This design was run with a modified .lib file in place of the original IHP SG13G2 PDK's. Gate delays, capacitances and power were changed (see the excerpt below), so these are not the results of the original IHP SG13G2. The PDK's .lef, .gds and wire RC files are unchanged.

**src/rtl/seg7_display_decoder.sv**
```systemverilog
// Monitors a multiplexed dual seven-segment bus and recovers the displayed tens/ones digits.
// Optional macro SEG7_DECODE_HEX_EN adds decoding of the A..F letter patterns.
module seg7_display_decoder #(
  parameter int unsigned STABLE_CNT = 2,
  parameter int unsigned TIMEOUT    = 64
) (
  input  logic       clk,
  input  logic       reset,
  input  logic [7:0] disp_in,
  output logic [3:0] tens,
  output logic [3:0] ones,
  output logic       tens_blank,
  output logic       ones_blank,
  output logic [6:0] value,
  output logic       value_ok,
  output logic       value_valid,
  output logic       frame_pulse,
  output logic       seg_err,
  output logic       stale
);

  localparam int unsigned CW = 4;
  localparam int unsigned TW = 16;

  typedef enum logic [1:0] {HUNT, TENS, ONES} state_t;

  logic [7:0]    disp_q, disp_p;
  logic [CW-1:0] stab_cnt;
  logic          acc_done;
  logic          acc_q, acc_blank, acc_bad;
  logic [3:0]    acc_digit;
  logic          rise_q, fall_q;
  state_t        state;
  logic [3:0]    sh_tens;
  logic          sh_blank, tens_got, bad;
  logic [TW-1:0] to_cnt;

  logic          sel_rise_c, sel_fall_c, sel_edge_c, accept_c;
  logic [CW-1:0] stab_next_c;
  logic [3:0]    dec_digit_c;
  logic          dec_blank_c, dec_bad_c;
  state_t        st_eff_c;
  logic          commit_ok_c, to_hit_c;
  logic [6:0]    value_c;

  // Select-phase edges and stability counting on the registered samples
  always_comb begin
    sel_rise_c  = disp_q[7] & ~disp_p[7];
    sel_fall_c  = ~disp_q[7] & disp_p[7];
    sel_edge_c  = sel_rise_c | sel_fall_c;
    stab_next_c = (disp_q != disp_p) ? CW'(1)
                : (stab_cnt == CW'(15)) ? CW'(15) : stab_cnt + CW'(1);
    // a select edge opens a new phase, so its own accept is never blocked
    accept_c    = (stab_next_c == CW'(STABLE_CNT)) && (!acc_done || sel_edge_c);
  end

  // Exact-match segment decode of the current sample
  always_comb begin
    dec_digit_c = 4'd0;
    dec_blank_c = 1'b0;
    dec_bad_c   = 1'b0;
    case (disp_q[6:0])
      7'b0111111: dec_digit_c = 4'd0;
      7'b0000110: dec_digit_c = 4'd1;
      7'b1011011: dec_digit_c = 4'd2;
      7'b1001111: dec_digit_c = 4'd3;
      7'b1100110: dec_digit_c = 4'd4;
      7'b1101101: dec_digit_c = 4'd5;
      7'b1111101: dec_digit_c = 4'd6;
      7'b0000111: dec_digit_c = 4'd7;
      7'b1111111: dec_digit_c = 4'd8;
      7'b1101111: dec_digit_c = 4'd9;
      7'b0000000: dec_blank_c = 1'b1;
`ifdef SEG7_DECODE_HEX_EN
      7'b1110111: dec_digit_c = 4'hA;
      7'b1111100: dec_digit_c = 4'hB;
      7'b0111001: dec_digit_c = 4'hC;
      7'b1011110: dec_digit_c = 4'hD;
      7'b1111001: dec_digit_c = 4'hE;
      7'b1110001: dec_digit_c = 4'hF;
`endif
      default:    dec_bad_c   = 1'b1;
    endcase
  end

  // Phase the FSM is entering; a coincident accept is applied in that phase
  always_comb begin
    st_eff_c = state;
    if (rise_q) begin
      st_eff_c = TENS;
    end else if (fall_q) begin
      st_eff_c = (state == TENS && tens_got) ? ONES : HUNT;
    end
    commit_ok_c = !sh_blank && !acc_blank && (sh_tens <= 4'd9) && (acc_digit <= 4'd9);
    value_c     = 7'(sh_tens) * 7'd10 + 7'(acc_digit);
    to_hit_c    = !(rise_q | fall_q) && (to_cnt == TW'(TIMEOUT - 1));
  end

  // Input sampling, stability counter and accept/edge staging
  always_ff @(posedge clk or posedge reset) begin
    if (reset) begin
      disp_q    <= '0;
      disp_p    <= '0;
      stab_cnt  <= '0;
      acc_done  <= 1'b0;
      acc_q     <= 1'b0;
      acc_digit <= '0;
      acc_blank <= 1'b0;
      acc_bad   <= 1'b0;
      rise_q    <= 1'b0;
      fall_q    <= 1'b0;
    end else begin
      disp_q    <= disp_in;
      disp_p    <= disp_q;
      stab_cnt  <= stab_next_c;
      acc_done  <= sel_edge_c ? accept_c : (acc_done | accept_c);
      acc_q     <= accept_c;
      acc_digit <= dec_digit_c;
      acc_blank <= dec_blank_c;
      acc_bad   <= dec_bad_c;
      rise_q    <= sel_rise_c;
      fall_q    <= sel_fall_c;
    end
  end

  // Frame FSM, shadow tens, committed outputs and timeout
  always_ff @(posedge clk or posedge reset) begin
    if (reset) begin
      state       <= HUNT;
      sh_tens     <= '0;
      sh_blank    <= 1'b0;
      tens_got    <= 1'b0;
      bad         <= 1'b0;
      to_cnt      <= '0;
      tens        <= '0;
      ones        <= '0;
      tens_blank  <= 1'b0;
      ones_blank  <= 1'b0;
      value       <= '0;
      value_ok    <= 1'b0;
      value_valid <= 1'b0;
      frame_pulse <= 1'b0;
      seg_err     <= 1'b0;
      stale       <= 1'b0;
    end else begin
      frame_pulse <= 1'b0;
      seg_err     <= 1'b0;
      stale       <= 1'b0;
      if (rise_q | fall_q) begin
        to_cnt <= '0;
      end else if (to_cnt != TW'(TIMEOUT)) begin
        to_cnt <= to_cnt + TW'(1);
      end
      if (to_hit_c) begin
        stale       <= 1'b1;
        value_valid <= 1'b0;
        state       <= HUNT;
        tens_got    <= 1'b0;
        bad         <= 1'b0;
      end else begin
        state <= st_eff_c;
        if (rise_q) begin
          tens_got <= 1'b0;
          bad      <= 1'b0;
        end
        if (acc_q) begin
          case (st_eff_c)
            TENS: begin
              sh_tens  <= acc_digit;
              sh_blank <= acc_blank;
              tens_got <= 1'b1;
              bad      <= acc_bad;
              seg_err  <= acc_bad;
            end
            ONES: begin
              seg_err  <= acc_bad;
              tens_got <= 1'b0;
              bad      <= 1'b0;
              if (tens_got && !bad && !acc_bad) begin
                tens        <= sh_tens;
                ones        <= acc_digit;
                tens_blank  <= sh_blank;
                ones_blank  <= acc_blank;
                value_ok    <= commit_ok_c;
                value       <= commit_ok_c ? value_c : 7'd0;
                value_valid <= 1'b1;
                frame_pulse <= 1'b1;
              end
            end
            default: ;
          endcase
        end
      end
    end
  end

endmodule
```
**config.mk**
```make
export PLATFORM = ihp-sg13g2
export DESIGN_NAME = seg7_display_decoder
export DESIGN_NICKNAME = d
export VERILOG_FILES = /design/src/rtl/seg7_display_decoder.sv
export SDC_FILE = /design/constraint.sdc
export NUM_CORES = 1
export LEC_CHECK = 0
export ABC_CLOCK_PERIOD_IN_PS = 4750
export BUFFER_PORTS_ARGS = -buffer_cell sg13g2_buf_2
export CORE_ASPECT_RATIO = 0.6
export CORE_UTILIZATION = 45
export CTS_CLUSTER_SIZE = 7
export DETAILED_ROUTE_END_ITERATION = 12
export LIB_FILES = /design/modified/sg13g2_stdcell_typ_1p20V_25C.lib
export RECOVER_POWER = 100
export SKIP_CTS_REPAIR_TIMING = 1
export SYNTH_ARGS = -nofsm -noshare
export SYNTH_HDL_FRONTEND = slang
export SYNTH_SLANG_ARGS = --single-unit
export TNS_END_PERCENT = 10
```
**constraint.sdc**
```tcl
create_clock -name clk -period 4.75 [get_ports clk]
set_input_delay 0.475 -clock clk [delete_from_list [all_inputs] [get_ports clk]]
set_output_delay 0.475 -clock clk [all_outputs]
set_load 0.03 [all_outputs]
```
**ihp-sg13g2_excerpts/config.mk**
```make
# Some lines of ihp-sg13g2/config.mk
# A value set with ?= is a default, which the design's own settings replace.
export DONT_USE_CELLS += \
sg13g2_lgcp_1 \
sg13g2_sighold \
sg13g2_slgcp_1 \
sg13g2_dfrbp_2
export IO_PLACER_V ?= Metal2
export IO_PLACER_H ?= Metal3
export MIN_ROUTING_LAYER    ?= Metal2
export MAX_ROUTING_LAYER    ?= Metal5
```
**ihp-sg13g2_excerpts/tech.lef**
```lef
# Some lines of ihp-sg13g2/lef/sg13g2_tech.lef
LAYER Metal2
  TYPE ROUTING ;
  DIRECTION VERTICAL ;
  PITCH 0.48 ;
  WIDTH 0.20 ;
END Metal2
LAYER Metal3
  TYPE ROUTING ;
  DIRECTION HORIZONTAL ;
  PITCH 0.42 ;
  WIDTH 0.20 ;
END Metal3
LAYER Metal4
  TYPE ROUTING ;
  DIRECTION VERTICAL ;
  PITCH 0.48 ;
  WIDTH 0.20 ;
END Metal4
LAYER Metal5
  TYPE ROUTING ;
  DIRECTION HORIZONTAL ;
  PITCH 0.42 ;
  WIDTH 0.20 ;
END Metal5
# Some lines of ihp-sg13g2/lef/sg13g2_stdcell.lef
SITE CoreSite
  CLASS CORE ;
  SIZE 0.48 BY 3.78 ;
END CoreSite
```
**ihp-sg13g2_excerpts/setRC.tcl**
```tcl
# Some lines of ihp-sg13g2/setRC.tcl
# kohm/um and pF/um, for estimates until the routed wires are extracted.
set_layer_rc -layer Metal2 -resistance 2.53519E-03 -capacitance 1.69121E-04
set_layer_rc -layer Metal3 -resistance 1.54329E-03 -capacitance 1.82832E-04
set_layer_rc -layer Metal4 -resistance 6.31424E-04 -capacitance 1.66454E-04
set_layer_rc -layer Metal5 -resistance 6.84051E-04 -capacitance 8.57431E-05
set_wire_rc -signal -resistance 2.07259E-03 -capacitance 1.73072E-04
set_wire_rc -clock -resistance 2.48603E-03 -capacitance 1.44812E-04
```
**ihp-sg13g2_excerpts/modified/cells.lib**
```liberty
/* Modified .lib (not the original IHP SG13G2 values) */
/* An excerpt, not the whole library; the values are the modified ones that the flow read. Cells:
   for some kinds of gate, the type with the most instances after synthesis of run 1. Some cells of
   the worst setup path after synthesis of run 1 are included. Delay tables are given for some arcs
   of that path, cut to the rows and columns near its slews and loads. Of an arc's conditions, only
   those that set its delay on the path are kept. The other tables are samples, cut to their first
   index points. Everything else is left out. */
/* /design/modified/sg13g2_stdcell_typ_1p20V_25C.lib (modified) */
library (sg13g2_stdcell_typ_1p20V_25C) {
  delay_model : table_lookup;
  capacitive_load_unit (1,pf);
  leakage_power_unit : "1pW";
  time_unit : "1ns";
  voltage_unit : "1V";
  nom_voltage : 1.2;
  power_lut_template (POWER_7x7ds1) {
    variable_1 : input_transition_time;
    variable_2 : total_output_net_capacitance;
  }
  lu_table_template (TIMING_DELAY_7x7ds1) {
    variable_1 : input_net_transition;
    variable_2 : total_output_net_capacitance;
  }
  power_lut_template (passive_POWER_7x1ds1) {
    variable_1 : input_transition_time;
  }
  cell (sg13g2_a21oi_1) {
    area : 9.072;
    cell_leakage_power : 105.319;
    pin (Y) {
      direction : "output";
      function : "!((A1*A2)+B1)";
      timing () {
        related_pin : "A1";
        timing_sense : negative_unate;
        timing_type : combinational;
        cell_rise (TIMING_DELAY_7x7ds1) {
          index_1 ("0.0186, 0.0966");
          index_2 ("0.001, 0.0234, 0.039");
          values ( \
            "0.0422192, 0.160833, 0.241862", \
            "0.065383, 0.190046, 0.271457" \
          );
        }
      }
    }
    pin (A1) {
      direction : "input";
      capacitance : 0.00250155;
    }
    pin (A2) {
      direction : "input";
      capacitance : 0.00253108;
    }
    pin (B1) {
      direction : "input";
      capacitance : 0.00238898;
    }
  }
  cell (sg13g2_and2_1) {
    area : 9.072;
    cell_leakage_power : 206.415;
    pin (X) {
      direction : "output";
      function : "(A*B)";
    }
    pin (A) {
      direction : "input";
      capacitance : 0.00315277;
    }
    pin (B) {
      direction : "input";
      capacitance : 0.00314479;
    }
  }
  cell (sg13g2_and4_1) {
    area : 14.5152;
    pin (X) {
      direction : "output";
      function : "(A*B*C*D)";
      timing () {
        related_pin : "B";
        timing_sense : positive_unate;
        timing_type : combinational;
        cell_rise (TIMING_DELAY_7x7ds1) {
          index_1 ("0.0186, 0.0966");
          index_2 ("0.001, 0.0234");
          values ( \
            "0.132686, 0.219229", \
            "0.163328, 0.250167" \
          );
        }
      }
    }
    pin (A) {
      direction : "input";
      capacitance : 0.00293851;
    }
    pin (B) {
      direction : "input";
      capacitance : 0.00309478;
    }
    pin (C) {
      direction : "input";
      capacitance : 0.00308908;
    }
    pin (D) {
      direction : "input";
      capacitance : 0.00309895;
    }
  }
  cell (sg13g2_buf_1) {
    area : 7.2576;
    cell_leakage_power : 143.412;
    pin (X) {
      direction : "output";
      function : "A";
    }
    pin (A) {
      direction : "input";
      capacitance : 0.00203705;
    }
  }
  cell (sg13g2_buf_2) {
    area : 9.072;
    pin (X) {
      direction : "output";
      function : "A";
      timing () {
        related_pin : "A";
        timing_sense : positive_unate;
        timing_type : combinational;
        cell_rise (TIMING_DELAY_7x7ds1) {
          index_1 ("0.0186, 0.0966, 0.174");
          index_2 ("0.001, 0.0468");
          values ( \
            "0.0448546, 0.100962", \
            "0.0748067, 0.131778", \
            "0.0941864, 0.152343" \
          );
        }
      }
    }
    pin (A) {
      direction : "input";
      capacitance : 0.00235733;
    }
  }
  cell (sg13g2_dfrbpq_1) {
    area : 48.9888;
    cell_leakage_power : 765.774;
    pin (Q) {
      direction : "output";
      function : "IQ";
      timing () {
        related_pin : "CLK";
        timing_sense : non_unate;
        timing_type : rising_edge;
        cell_rise (TIMING_DELAY_7x7ds1) {
          index_1 ("0.0186, 0.0966");
          index_2 ("0.001, 0.0234, 0.039");
          values ( \
            "0.157875, 0.223772, 0.267521", \
            "0.195822, 0.262299, 0.306165" \
          );
        }
      }
    }
    pin (CLK) {
      direction : "input";
      capacitance : 0.00271429;
      internal_power () {
        rise_power (passive_POWER_7x1ds1) {
          index_1 ("0.0186, 0.0966");
          values ( \
            "0.0106049, 0.0102341" \
          );
        }
      }
    }
    pin (D) {
      direction : "input";
      capacitance : 0.00139123;
    }
    pin (RESET_B) {
      direction : "input";
      capacitance : 0.00498493;
    }
    ff (IQ,IQN) {
      clear : "RESET_B'";
      clocked_on : "CLK";
      next_state : "D";
    }
  }
  cell (sg13g2_inv_1) {
    area : 5.4432;
    cell_leakage_power : 71.8236;
    pin (Y) {
      direction : "output";
      function : "!(A)";
      timing () {
        related_pin : "A";
        timing_sense : negative_unate;
        timing_type : combinational;
        cell_rise (TIMING_DELAY_7x7ds1) {
          index_1 ("0.0186, 0.0966");
          index_2 ("0.001, 0.0234");
          values ( \
            "0.0281736, 0.116309", \
            "0.0545718, 0.174509" \
          );
        }
      }
    }
    pin (A) {
      direction : "input";
      capacitance : 0.00272408;
    }
  }
  cell (sg13g2_mux2_1) {
    area : 18.144;
    cell_leakage_power : 354.728;
    pin (X) {
      direction : "output";
      function : "(!S*A0)+(S*A1)";
      timing () {
        related_pin : "A0";
        timing_sense : positive_unate;
        timing_type : combinational;
        cell_rise (TIMING_DELAY_7x7ds1) {
          index_1 ("0.0186, 0.0966, 0.174");
          index_2 ("0.001, 0.0234, 0.039");
          values ( \
            "0.0894269, 0.169364, 0.21961", \
            "0.129626, 0.209939, 0.260294", \
            "0.156981, 0.238305, 0.288822" \
          );
        }
      }
      internal_power () {
        related_pin : "S";
        rise_power (POWER_7x7ds1) {
          index_1 ("0.0186, 0.0966");
          index_2 ("0.001, 0.0234, 0.039");
          values ( \
            "0.00907677, 0.00945737, 0.00948487", \
            "0.00898543, 0.00934673, 0.00940513" \
          );
        }
      }
    }
    pin (A0) {
      direction : "input";
      capacitance : 0.00294738;
    }
    pin (A1) {
      direction : "input";
      capacitance : 0.00305769;
    }
    pin (S) {
      direction : "input";
      capacitance : 0.00535333;
    }
  }
  cell (sg13g2_nand2_1) {
    area : 7.2576;
    cell_leakage_power : 125.118;
    pin (Y) {
      direction : "output";
      function : "!(A*B)";
    }
    pin (A) {
      direction : "input";
      capacitance : 0.00268391;
    }
    pin (B) {
      direction : "input";
      capacitance : 0.00276965;
    }
  }
  cell (sg13g2_nand4_1) {
    area : 10.8864;
    pin (Y) {
      direction : "output";
      function : "!(A*B*C*D)";
      timing () {
        related_pin : "C";
        timing_sense : negative_unate;
        timing_type : combinational;
        cell_fall (TIMING_DELAY_7x7ds1) {
          index_1 ("0.0186, 0.0966, 0.174");
          index_2 ("0.001, 0.0234");
          values ( \
            "0.0601842, 0.195407", \
            "0.0796784, 0.218198", \
            "0.0932999, 0.238009" \
          );
        }
      }
    }
    pin (A) {
      direction : "input";
      capacitance : 0.00267006;
    }
    pin (B) {
      direction : "input";
      capacitance : 0.00279962;
    }
    pin (C) {
      direction : "input";
      capacitance : 0.00281704;
    }
    pin (D) {
      direction : "input";
      capacitance : 0.00278939;
    }
  }
  cell (sg13g2_nor2_1) {
    area : 7.2576;
    cell_leakage_power : 103.654;
    pin (Y) {
      direction : "output";
      function : "!(A+B)";
      timing () {
        related_pin : "B";
        timing_sense : negative_unate;
        timing_type : combinational;
        cell_rise (TIMING_DELAY_7x7ds1) {
          index_1 ("0.0186, 0.0966");
          index_2 ("0.001, 0.0234");
          values ( \
            "0.0382792, 0.181315", \
            "0.0629838, 0.219443" \
          );
        }
      }
    }
    pin (A) {
      direction : "input";
      capacitance : 0.00273661;
    }
    pin (B) {
      direction : "input";
      capacitance : 0.00262715;
    }
  }
  cell (sg13g2_o21ai_1) {
    area : 9.072;
    cell_leakage_power : 216.554;
    pin (Y) {
      direction : "output";
      function : "!((A1+A2)*B1)";
      timing () {
        related_pin : "A1";
        timing_sense : negative_unate;
        timing_type : combinational;
        cell_rise (TIMING_DELAY_7x7ds1) {
          index_1 ("0.0186, 0.0966, 0.174");
          index_2 ("0.001, 0.0234");
          values ( \
            "0.0808782, 0.270589", \
            "0.115371, 0.309799", \
            "0.1378, 0.343356" \
          );
        }
      }
    }
    pin (A1) {
      direction : "input";
      capacitance : 0.00407958;
    }
    pin (A2) {
      direction : "input";
      capacitance : 0.00404213;
    }
    pin (B1) {
      direction : "input";
      capacitance : 0.00388365;
    }
  }
  cell (sg13g2_or2_1) {
    area : 9.072;
    cell_leakage_power : 121.789;
    pin (X) {
      direction : "output";
      function : "(A+B)";
      timing () {
        related_pin : "A";
        timing_sense : positive_unate;
        timing_type : combinational;
        cell_rise (TIMING_DELAY_7x7ds1) {
          index_1 ("0.0186, 0.0966");
          index_2 ("0.001, 0.0234, 0.039");
          values ( \
            "0.057494, 0.124788, 0.169089", \
            "0.095401, 0.163229, 0.207584" \
          );
        }
      }
    }
    pin (A) {
      direction : "input";
      capacitance : 0.00278969;
    }
    pin (B) {
      direction : "input";
      capacitance : 0.00259575;
    }
  }
  cell (sg13g2_xor2_1) {
    area : 14.5152;
    cell_leakage_power : 292.011;
    pin (X) {
      direction : "output";
      function : "(A^B)";
      timing () {
        related_pin : "B";
        timing_sense : positive_unate;
        timing_type : combinational;
        when : "!A";
        cell_fall (TIMING_DELAY_7x7ds1) {
          index_1 ("0.0186, 0.0966");
          index_2 ("0.001, 0.0234");
          values ( \
            "0.107683, 0.188695", \
            "0.149197, 0.23213" \
          );
        }
      }
      internal_power () {
        related_pin : "B";
        rise_power (POWER_7x7ds1) {
          index_1 ("0.0186, 0.0966");
          index_2 ("0.001, 0.0234");
          values ( \
            "0.00608567, 0.00572708", \
            "0.00548886, 0.00544131" \
          );
        }
      }
    }
    pin (A) {
      direction : "input";
      capacitance : 0.00488348;
    }
    pin (B) {
      direction : "input";
      capacitance : 0.00436527;
    }
  }
}
```
Results with the modified .lib:
-- Cells and area after synthesis of run 1, for the excerpt's cell types
- instances and area (cell type ; count ; area (um2)):
    dfrbpq_1 ; 77 ; 3772.1
    nor2_1 ; 36 ; 261.3
    xor2_1 ; 19 ; 275.8
    a21oi_1 ; 18 ; 163.3
    o21ai_1 ; 18 ; 163.3
    nand2_1 ; 18 ; 130.6
    inv_1 ; 18 ; 98.0
    mux2_1 ; 17 ; 308.4
    buf_1 ; 9 ; 65.3
    nand4_1 ; 8 ; 87.1
    and2_1 ; 8 ; 72.6
    and4_1 ; 7 ; 101.6
    buf_2 ; 4 ; 36.3
    or2_1 ; 4 ; 36.3
    other types (18) ; 101 ; 1173.9
    all cells ; 362 ; 6745.9

-- Worst setup path after synthesis of run 1, arc by arc
Ideal clock, no wire load.
- path kind: register to register
- launch clock arrival: 0.0000 ns
- arcs (cell type ; timing arc ; transitions ; slew at the input (ns) ; fanout ; load capacitance (pF) ; cell delay (ns) ; arrival at the output (ns)):
    dfrbpq_1 ; CLK to Q ; rise to rise ; 0.0000 ; 6 ; 0.0186 ; 0.2006 ; 0.2006
    and4_1 ; B to X ; rise to rise ; 0.0857 ; 4 ; 0.0135 ; 0.2076 ; 0.4082
    and4_1 ; C to X ; rise to rise ; 0.0824 ; 1 ; 0.0024 ; 0.1706 ; 0.5788
    buf_2 ; A to X ; rise to rise ; 0.0390 ; 8 ; 0.0243 ; 0.0813 ; 0.6601
    nand4_1 ; C to Y ; rise to fall ; 0.0486 ; 1 ; 0.0043 ; 0.0878 ; 0.7479
    xor2_1 ; B to X ; fall to fall ; 0.0703 ; 1 ; 0.0026 ; 0.1409 ; 0.8888
    nor2_1 ; B to Y ; fall to rise ; 0.0607 ; 1 ; 0.0014 ; 0.0542 ; 0.9430
- data arrival time: 0.9430 ns
- data required time: 4.6258 ns
- setup slack: 3.6828 ns

Results with the modified .lib:
==> results of run 1 <==
critical path, cell delays in order, from the launching register on:
cell      delay (ps)
dfrbpq_1         210
and4_1           150
and2_1           170
a221oi_1         280
buf_1            170
buf_1            140
mux2_1           210
state kept, by name, summed over array words and instances (netlist names), 2 cells and up:
register,cells
acc_digit,4
disp_p,8
disp_q,8
ones,4
sh_tens,4
stab_cnt,4
state,2
tens,4
to_cnt,16
value,7
worst min-delay path by stage:
stage | startpoint | to | depth (start not counted)
after CTS | disp_q[7] | disp_p[7] | 0
after global routing | disp_q[7] | disp_p[7] | 0
final | disp_q[7] | disp_p[7] | 0
after detailed placement | disp_q[7] | disp_p[7] | 0
after global placement | disp_q[7] | disp_p[7] | 0
after floorplan | disp_q[5] | disp_p[5] | 0
cell families after synthesis:
kind of cell,count (synthesis),synth area share
compound gates,47,0.07047
simple gates,158,0.2216
xor+xnor,26,0.05594
flops,77,0.5592
mux,17,0.04572
buf+inv,37,0.04707
placed cells by master (no fill, tap or decap), types with 16 or more instances in the layout:
| cell type | count |
|---|---|
| inv_1 | 21 |
| buf_16 | 16 |
| buf_1 | 50 |
| nand3_1 | 17 |
| nand2_1 | 18 |
| nor2_1 | 36 |
| a21oi_1 | 18 |
| xor2_1 | 19 |
| dfrbpq_1 | 77 |
| mux2_1 | 17 |
| o21ai_1 | 18 |
report_power, final:
| part | switching [mW] | internal, mW |
|---|---|---|
| Sequential | 0.00895 | 0.853 |
| Combinational | 0.0244 | 0.0161 |
| Clock | 0.198 | 0.601 |
| Total | 0.232 | 1.47 |
per-layer routing:
layer | global-route usage | part of all wire
Metal2 | 0.1261 | 0.47
Metal3 | 0.1170 | 0.52
Metal4 | 0 | 0.0088
Metal5 | 0 | 0
Yosys cell counts:
library cell,instances,share of area
xor2_1,19,0.041
and3_1,5,0.0094
nor3_1,14,0.019
nor2_1,36,0.039
a221oi_1,5,0.011
mux2_1,17,0.046
nor2b_1,9,0.012
a21o_1,6,0.011
nand3_1,17,0.023
nand4_1,8,0.013
and4_1,7,0.015
or3_1,1,0.0019
nor4_2,3,0.0097
nand3b_1,3,0.0056
or2_1,4,0.0054
buf_2,4,0.0054
nand2b_2,1,0.0022
nand2b_1,12,0.016
buf_16,1,0.0067
and2_1,8,0.011
nand2_1,18,0.019
o21ai_1,18,0.024
xnor2_1,7,0.015
a21oi_1,18,0.024
nor2b_2,1,0.0019
buf_4,5,0.011
and2_2,1,0.0016
nor4_1,8,0.013
buf_1,9,0.0097
or4_1,2,0.0043
inv_1,18,0.015
dfrbpq_1,77,0.56
cell type report:
type,count,area [µm²],area share
clock buffers,17,749.3,0.09709
inverters,18,97.98,0.01269
multi-input cells,248,2638,0.3418
repair buffers,59,444.5,0.05759
flip-flops and latches,77,3772,0.4887
clock inverters,3,16.33,0.002116
==> metrics list, run 1 <==
- Dividing the synthesized area by the synthesized cell count gives 18.64 µm².
* Startpoint of the worst-slack reg-to-reg timing path: to_cnt[0]
* Total die area: 25070 µm²
- The count of cells in the finished layout, fillers not included, comes to 422.
- Headroom to the max-slew limit came out at 0.8538.
* CTS H-tree lvls: 4
* Boundary pin count: 32
- Antenna violations before repair: 0
- Post-synthesis sequential element count: 77
- The clock arrives with 2.903 ps of skew.
* Overall routed net length: about 11000 µm
- For this run, the total global-route usage over all layers was measured as 0.06082.
- In this run the worst setup path begins at to_cnt[0].
* Timing-limited maximum frequency: ~0.7 GHz
- The worst-case IR drop observed on VDD is approximately 4.8 mV.
- Once placement completed, the tool counted placed cells totaling about 400.
- STA classifies the critical path startpoint as a flop.
- For flop-to-flop paths, the worst setup slack is approximately 3300 ps.
- The number of max-fanout violations in the final report was 1.
- Placeable core area: roughly 14000 µm²
* Wire length per cell: between 20 and 30 µm
* Setup TNS after final layout: 0 ps
- The worst setup path is of the flop to flop kind.
* Standard-cell rows: 24
- In the routed design, unresolved DRC markers number 0.
* Routed length on Metal4: between 90 and 100 µm
* Post-Synthesis Cell Area: 6746 µm²
* Clock-pin transition on the worst setup and hold timing paths: 20 ps
- Relative to the synthesized area, the layout overhead comes to 14.42%.
- For this configuration, the core starts out at a cell density of 0.4723.
- The completed layout was analyzed and its total power is 1.703 mW.
- In the finished design, the share of the clock period the worst path needs comes to 0.3048.
* Global placer's final weighted congestion: about 0.46
- TritonCTS clock tree: done
* Required time reported for the critical path endpoint: about 4800 ps
- Proportion of layout cells with a drive suffix above 1: 0.06872
* Clock network latency to the later pin of the worst-skew pair: 220 ps
- Post-synth net total: 372
- The first global-routing pass estimated between 15000 and 20000 µm of wire.
- STA classifies the critical path endpoint as a flop.
* Number of global-route vias before repair: 2887
* Number of maximum-capacitance constraint violations: 0
- The flow ran to the end, but the final reports show violations.
- Endpoint of the worst setup timing path: tens[2]
* Count of endpoints failing setup in the final report: 0
- Critical Path Fanout Max: 8
- Post-DRT Antenna Nets: 0
- Grt ovf: 0
* Leakage dissipation: 552.4 nW
* CTS buffer count: 17
- The final reports fail on max-fanout violations.
- Via density: 6.313
* Wire length on Metal2: 5007 µm
- Synthesis handed over a netlist of 362 instances.
- Summed over all nets, wire length on Metal3 after detailed routing comes to 5473 µm.
* Port-buffer cells: 31
- The endpoint identified for the worst register-to-register timing path is tens[2].
* Drt first pass iters: 4
- In this run the horizontal extent of the chip is 193.1 µm.
- The final-report hold violation count is 0.
- Counting I/O delays and the setup requirement, the final critical path takes around 1400 ps.
- Buffer levels on the longest clock path: 2
* Synth warn: 1
* Number of diodes added for antenna fixing: 0
* Tapcells inserted: 0
* Placed cell areas: between 7000 and 8000 µm²
* Final standard cell area without fillers: 7718 µm²
- In this run the power density over the cells is 220.6 nW/µm².
- # nets final: between 400 and 500
- Worst hold-check path type: flop to flop
* Worst setup slack after layout: 3302 ps
- Half-perimeter wire length after detailed placement: 7783 µm
- The die is 129.8 µm tall.
- Counting the fill cells in the layout gives slightly below 800.
- Counting distinct cell types in the post-synthesis netlist gives 32.
* Cell at the root of the clock tree: buf_8
- Data arrival time of the critical path: 1540 ps
- Measured in cells, the most critical reg-to-reg path has a length of 6.
* Final Core Density: 0.5404
- CTS saw 77 sinks.
* Final hold slack: 211.8 ps
* Via Count: 2664
* Unrepaired setup endpoints after global routing: no
- Worst Setup Slack post-DPL: 3305 ps
- The first routing iteration left 87 violations.
* Sequential-to-total area share from yosys stat: 0.5592
- Entering global routing, the biggest net connects 17 pins.
- Final Max Slew Viols: 0
- Slew at the pin with the worst max-slew slack: 366.5 ps
Power figures use the tool's default switching activity.
==> inputs of run 2 (changes only) <==
- ABC_CLOCK_PERIOD_IN_PS: 4750 -> 1200
- PLACE_DENSITY: unset -> 0.67
- clock period: 4.75 -> 1.2 ns (I/O delays scaled with it)
Results with the modified .lib:
==> run 2 against run 1 <==
The flow still finishes with violations (max-fanout violations); wire length increased by 8.1%; total power increased to 4.0 times the previous value; die area unchanged; sequential power increased to 3.9 times the previous value; cell area increased by 6.7%; critical path depth unchanged; clock power increased to 4.0 times the previous value; critical endpoint unchanged; via count increased by 11%; count of clock-buffer cells in the layout unchanged; clock skew increased by 2.9 ps; flip-flop and latch count unchanged; non-clock buffer count increased by 51.
==> metrics list, run 2 (synthesis gave the netlist of run 1 again) <==
- Pin placement for this block handled 32 I/O pins.
* Max-fanout violation count: 1
* CTS buffer count: 17
* Number of global-route vias before repair: 2990
- Global-route wire length before repair: 18100 µm
- Filler instances: 721
- The floorplan step set the die height to 129.8 µm.
- Starting density of the core: 0.4723
* Finished Layout Cells: 473
- Overall routed net length: 11430 µm
- The final-report hold violation count was 0.
* Power density over cell area: 824.7 nW/µm²
- Placeable core area: 14280 µm²
- Post-DRT Antenna Nets: 0
- Worst relative slew slack: 0.9121
- For this run, the top clock speed supported by timing is 0.8672 GHz.
- Data arrival time of the critical path: about 1300 ps
- At the end of the flow the core is filled with cells to 0.5763.
- Summed over all failing endpoints, the final setup total negative slack is 0 ps.
- Final worst path period share: 0.9610
- Total global-route track usage: 0.06245
- After detailed routing, the number of remaining DRC violations is 0.
- Tapcells inserted: 0
- 0 antenna diodes ended up in the layout.
- The checks that failed: max-fanout violations.
- In the final layout, the share of cells above drive strength 1 is 0.09302.
* Largest net degree at the start of global routing: 17
* Violation count after the first detailed-route iteration: between 100 and 150
* TritonCTS clock tree: done
* Startpoint type of the worst setup path: flop
- The worst-case IR drop observed on VDD is ~10 mV.
* Via density: about 6.2
- The worst setup path is captured at a flop.
- Counting along the longest clock path gives a buffer depth of 2.
- Port buffering added 31 buffers.
- The register with the most flip-flops in the layout has 16 of them.
- From left edge to right edge, the die measures 193.1 µm.
* Critical Path Fanout Max: 7
- Count of endpoints failing setup in the final report: 0
- The die covers 25070 µm².
- The later pin in the worst-skew pair is clocked with a latency of 220 ps.
- The library cell used most frequently in the layout, excluding fill and tap cells, is buf_1.
- From synthesis to final layout, the design area changed by 22.03%.
- For the pin with the worst max-slew slack, the measured transition is roughly 220 ps.
- Final Max Slew Viols: 0
* Required time reported for the critical path endpoint: between 1000 and 1500 ps
- In the final layout, the registers with the most flip-flops are to_cnt (16), disp_p (8), disp_q (8).
- The clock net in this run drives a total of 77 sinks.
* Standard-cell rows: 24
- CTS H-tree lvls: 4
* Half-perimeter wire length after detailed placement: 8568 µm
- The analysis attributes to cell leakage a power of 530.4 nW.
- Via Count: 2948
- The worst path in the final design needs a cycle of 1153 ps, including I/O delays and setup.
- The tool flagged a number of max-cap violations equal to 0.
* Wire length per cell: 24.16 µm
* Drt first pass iters: 4
- Cell at the root of the clock tree: buf_8
* Number of cell instances on the worst register-to-register path: 6
- Global placer's final weighted congestion: 0.4889
* Worst hold-check path type: primary input to async pin
- Global routing finished with a remaining overflow of 0.
- Most frequent cells in the layout: buf_1, dfrbpq_1, nor2_1, inv_1, xor2_1
* Antenna violations before repair: 0
* Post-Place Cells: 435
- The run finished, with violations left.
- On the final layout, the worst clock skew is 5.798 ps.
- After clock tree synthesis, the clock-pin slew on the worst setup and hold paths is roughly 20 ps.
- At the end of the flow, the number of nets in the layout was 482.
- Critical Setup Path Class: flop to flop
* Register name with the most flops: to_cnt
- Unrepaired setup endpoints after global routing: yes
-- run 2: cell type report --
class	count	area, µm²	area share
Timing Repair Buffer	110	929.0	0.1128
Clock buffer	17	749.3	0.09103
Inverter	18	97.98	0.01190
Clock inverter	3	16.33	0.001984
Sequential cell	77	3776	0.4587
Multi-Input combinational cell	248	2664	0.3236
-- run 2: stage by stage --
step / setup slack, ps / total power, mW / hold slack [ps] / instance area [µm²]
floorplan: 132.8 / 3.541 / 152.6 / 6751
CTS: -22.03 / 6.811 / -37.59 / 8067
global route: -21.26 / 6.971 / 162.0 / 8232
detailed placement: -2.495 / 3.623 / 199.6 / 7301
finish: 46.80 / 6.789 / 160.6 / 8232
global placement: 63.98 / 3.618 / 199.8 / 7301
-- run 2: final timing paths --
path	start	end	slack [ps]
setup reg to reg	to_cnt[12]	tens[2]	50
max in group asynchronous	reset	value[0]	640
hold / removal	reset	to_cnt[10]	160
min in group clk	disp_q[7]	disp_p[7]	220
setup / recovery	to_cnt[12]	tens[2]	50
hold reg to reg	disp_q[7]	disp_p[7]	220
-- run 2: critical path, stage by stage (launching register included) --
cell      delay, ps
dfrbpq_1        200
nor4_2          190
and4_1          220
a221oi_1        110
buf_8            90
buf_1            80
mux2_1          150
-- run 2: routing by layer --
| metal | global-route usage | wire [µm] | vias up |
|---|---|---|---|
| Metal5 | 0 | 8 | - |
| Metal4 | 0 | 243 | 2 |
| Metal3 | 0.1183 | 5875 | 67 |
| Metal2 | 0.1319 | 5300 | 1346 |
| Metal1 | - | - | 1533 |
-- run 2: power by group --
part / switching, mW / total (mW) / internal, mW
logic: 0.124 / 0.222 / 0.0979
clock network: 0.786 / 3.17 / 2.38
registers: 0.0216 / 3.40 / 3.38
total: 0.931 / 6.79 / 5.86
==> inputs of run 3 (changes only) <==
- MAX_ROUTING_LAYER: unset -> Metal4
Results with the modified .lib:
==> run 3 against run 2 <==
The flow still finishes with violations (max-fanout violations); clock skew rose by 2.9 ps; combinational power is essentially flat; hold slack better by 1.7 ps; flip-flop and latch count stayed put; critical path depth is the same; global-route usage up 2.4 points; fmax rose by 0.31%; count of clock-buffer cells in the layout did not move.
==> metrics list, run 3 (synthesis gave the netlist of run 1 again) <==
- For this run, the top clock speed supported by timing is 0.8698 GHz.
* Via Count: 2942
* Final hold slack: 162.4 ps
- The congestion estimate from routability-driven global placement came to ~0.6.
- Growth of design area from synthesis to finish: 22.00%
- Int Pwr: 5.857 mW
- Maximum vdd ir drop: 10.07 mV
- Worst relative slew slack: 0.9121
- Number of cell instances on the worst register-to-register path: 6
* Violations in the final reports: max-fanout violations
- Final critical-path required period: 1150 ps
- The endpoint identified for the worst register-to-register timing path is tens[2].
- The share of total power dissipated in sequential elements is 0.501.
- The clock passes through at most 2 buffers.
- Via density: between 6 and 7
- Slew at the pin with the worst max-slew slack: 220.4 ps
- STA puts the critical path data required time at 1300 ps.
- Max-fanout violation count: 1
- Antenna violations before repair: 0
- Violation count after the first detailed-route iteration: around 130
* Worst hold-check path type: primary input to async pin
- Overall routed net length: 11410 µm
- Registers take 3776 µm².
- Setup slack on the worst flop-to-flop path: roughly 50 ps
- TritonCTS created 17 clock buffers.
- Dividing total power by cell area gives a power density of 824.8 nW/µm².
* Cell at the root of the clock tree: buf_8
- The layout has 722 filler cells.
* Clock network latency to the later pin of the worst-skew pair: ~220 ps
* Flip-flop count of the largest register, all copies and words added: 16
- By startpoint and endpoint, the worst setup path is classified as flop to flop.
- In this run the core area contains 24 standard-cell rows.
* Biggest registers after layout: to_cnt (16), disp_p (8), disp_q (8)
- Summed over all layers, the global routing overflow is 0.
* Cell Chain, Critical Path: nor4_2 > and4_1 > a221oi_1 > buf_8 > buf_1 > mux2_1
- In the layout the commonest cells are buf_1, dfrbpq_1, nor2_1, inv_1, xor2_1.
* Startpoint type of the worst setup path: flop
- Combinational share of power: 0.033
- Drt first pass iters: 4
- Across every metal layer, demand over resource in global routing totals 0.08597.
* Number of global-route vias before repair: 3009
- Once layout is complete, the utilization of the core stands at 0.5762.
* Post-DRT Antenna Nets: 0
* Final Max Slew Viols: 0
- Boundary pin count: 32
- Once detailed placement completed, the half-perimeter wirelength came to 8568 µm.
* Top delay family on crit path: simple AND/OR/NAND/NOR gates
* Global-route wire length before repair: 18110 µm
* Commonest non-fill, non-tap cell in the layout: buf_1
- CTS H-tree lvls: 4
* Tapcells inserted: 0
* Total die area: 25070 µm²
- Counting buffers and inverters, the worst setup path is 6 cells deep.
* Proportion of layout cells with a drive suffix above 1: 0.09091
- Critical path endpoint category: flop
* Post-Place Cells: approximately 440
- TritonCTS clock tree: done
* Count of endpoints failing setup in the final report: 0
* # nets final: 482
* Final setup skew: 8.711 ps
- Clock-pin transition on the worst setup and hold timing paths: 20 ps
* Leakage dissipation: 530.3 nW
* Port-buffer cells: 31
- Hold Violations, Final: 0
- The total area inside the core boundary comes to 14280 µm².
- Summing all multi-input logic gate instances after layout gives 2664 µm².
- Slowest stage cell on the critical path: and4_1
* Total power after layout: 6.788 mW
- Setup repair after global routing could not meet its margin everywhere.
- The initial utilization of the core area, before any placement, comes to 0.4723.
- Startpoint of the worst-slack reg-to-reg timing path: to_cnt[12]
- Number of diodes added for antenna fixing: 0
- Wire length per cell: 24.12 µm
- After the flow finishes, the layout carries non-filler instances totaling 473.
- Summed over all failing endpoints, the final setup total negative slack is 0 ps.
- Along the worst path, the maximum fanout reaches 7.
- Largest stage delay, worst path: approximately 220 ps
* Die outline width: around 190 µm
* Final worst path period share: 0.9581
- At the worst endpoint, the arrival time is 1250 ps.
- Total clock sinks: 77
* Power dissipated by switching net loads: 0.9311 mW
* Largest net degree at the start of global routing: 17
- The number of buffers and inverters on the critical path is 2.
* Portion of total power attributed to the clock network: 0.466
- Counting flops per register, the top entry is to_cnt.
- The flow ran to the end, but the final reports show violations.
- Number of maximum-capacitance constraint violations: 0
- After detailed routing, the number of remaining DRC violations is 0.
* Die boundary height: ~130 µm
* Net switching fraction of the power: 0.1372
==> run 3: changes by cell type in the layout (fill, tap and decap cells not counted) <==
cell and delta:
buf_2 -1, buf_1 +1
==> run 3: stage by stage <==
stage | setup WS (ps) | area (µm²)
floorplan | 132.8 | 6751
finish | 50.32 | 8230
global placement | 63.98 | 7301
CTS | -22.03 | 8067
global route | -26.20 | 8230
detailed placement | -2.495 | 7301
==> run 3: cell type report <==
| class | count | area share |
|---|---|---|
| Clock buffer | 17 | 0.09105 |
| Clock inverter | 3 | 0.001984 |
| Inverter | 18 | 0.01190 |
| Multi-Input combinational cell | 248 | 0.3236 |
| Sequential cell | 77 | 0.4588 |
| Timing Repair Buffer | 110 | 0.1127 |
==> run 3: how the worst max path moves through the flow <==
stage | from | to | slack [ps]
floorplan | to_cnt[0] | to_cnt[12] | 130
global placement | acc_digit[2] | value[4] | 60
detailed placement | to_cnt[3] | to_cnt[12] | -2
CTS | to_cnt[3] | to_cnt[12] | -20
global route | to_cnt[1] | to_cnt[15] | -30
finish | to_cnt[12] | tens[2] | 50
==> run 3: power groups by stage <==
stage	registers [mW]	logic (mW)	clock network, mW
after floorplan	3.42	0.118	0
after global placement	3.42	0.197	0
after detailed placement	3.42	0.201	0
after CTS	3.40	0.203	3.21
after global routing	3.40	0.246	3.32
final	3.40	0.221	3.17
==> run 3: metal layers <==
layer	up-vias	routed length, µm	share of wire	track usage
Metal1	1530	-	-	-
Metal2	1349	5251	0.46	0.1336
Metal3	63	5892	0.52	0.1169
Metal4	0	266	0.023	0
Metal5	-	0	0	-
==> run 3: worst register-to-register path: cells and delay by family, from the launching register on <==
| family | cells | stage delay, ps |
|---|---|---|
| buffers and inverters | 2 | 170 |
| AOI/OAI and AO/OA | 1 | 110 |
| muxes | 1 | 150 |
| and+or+nand+nor | 2 | 410 |
| DFF | 1 | 200 |
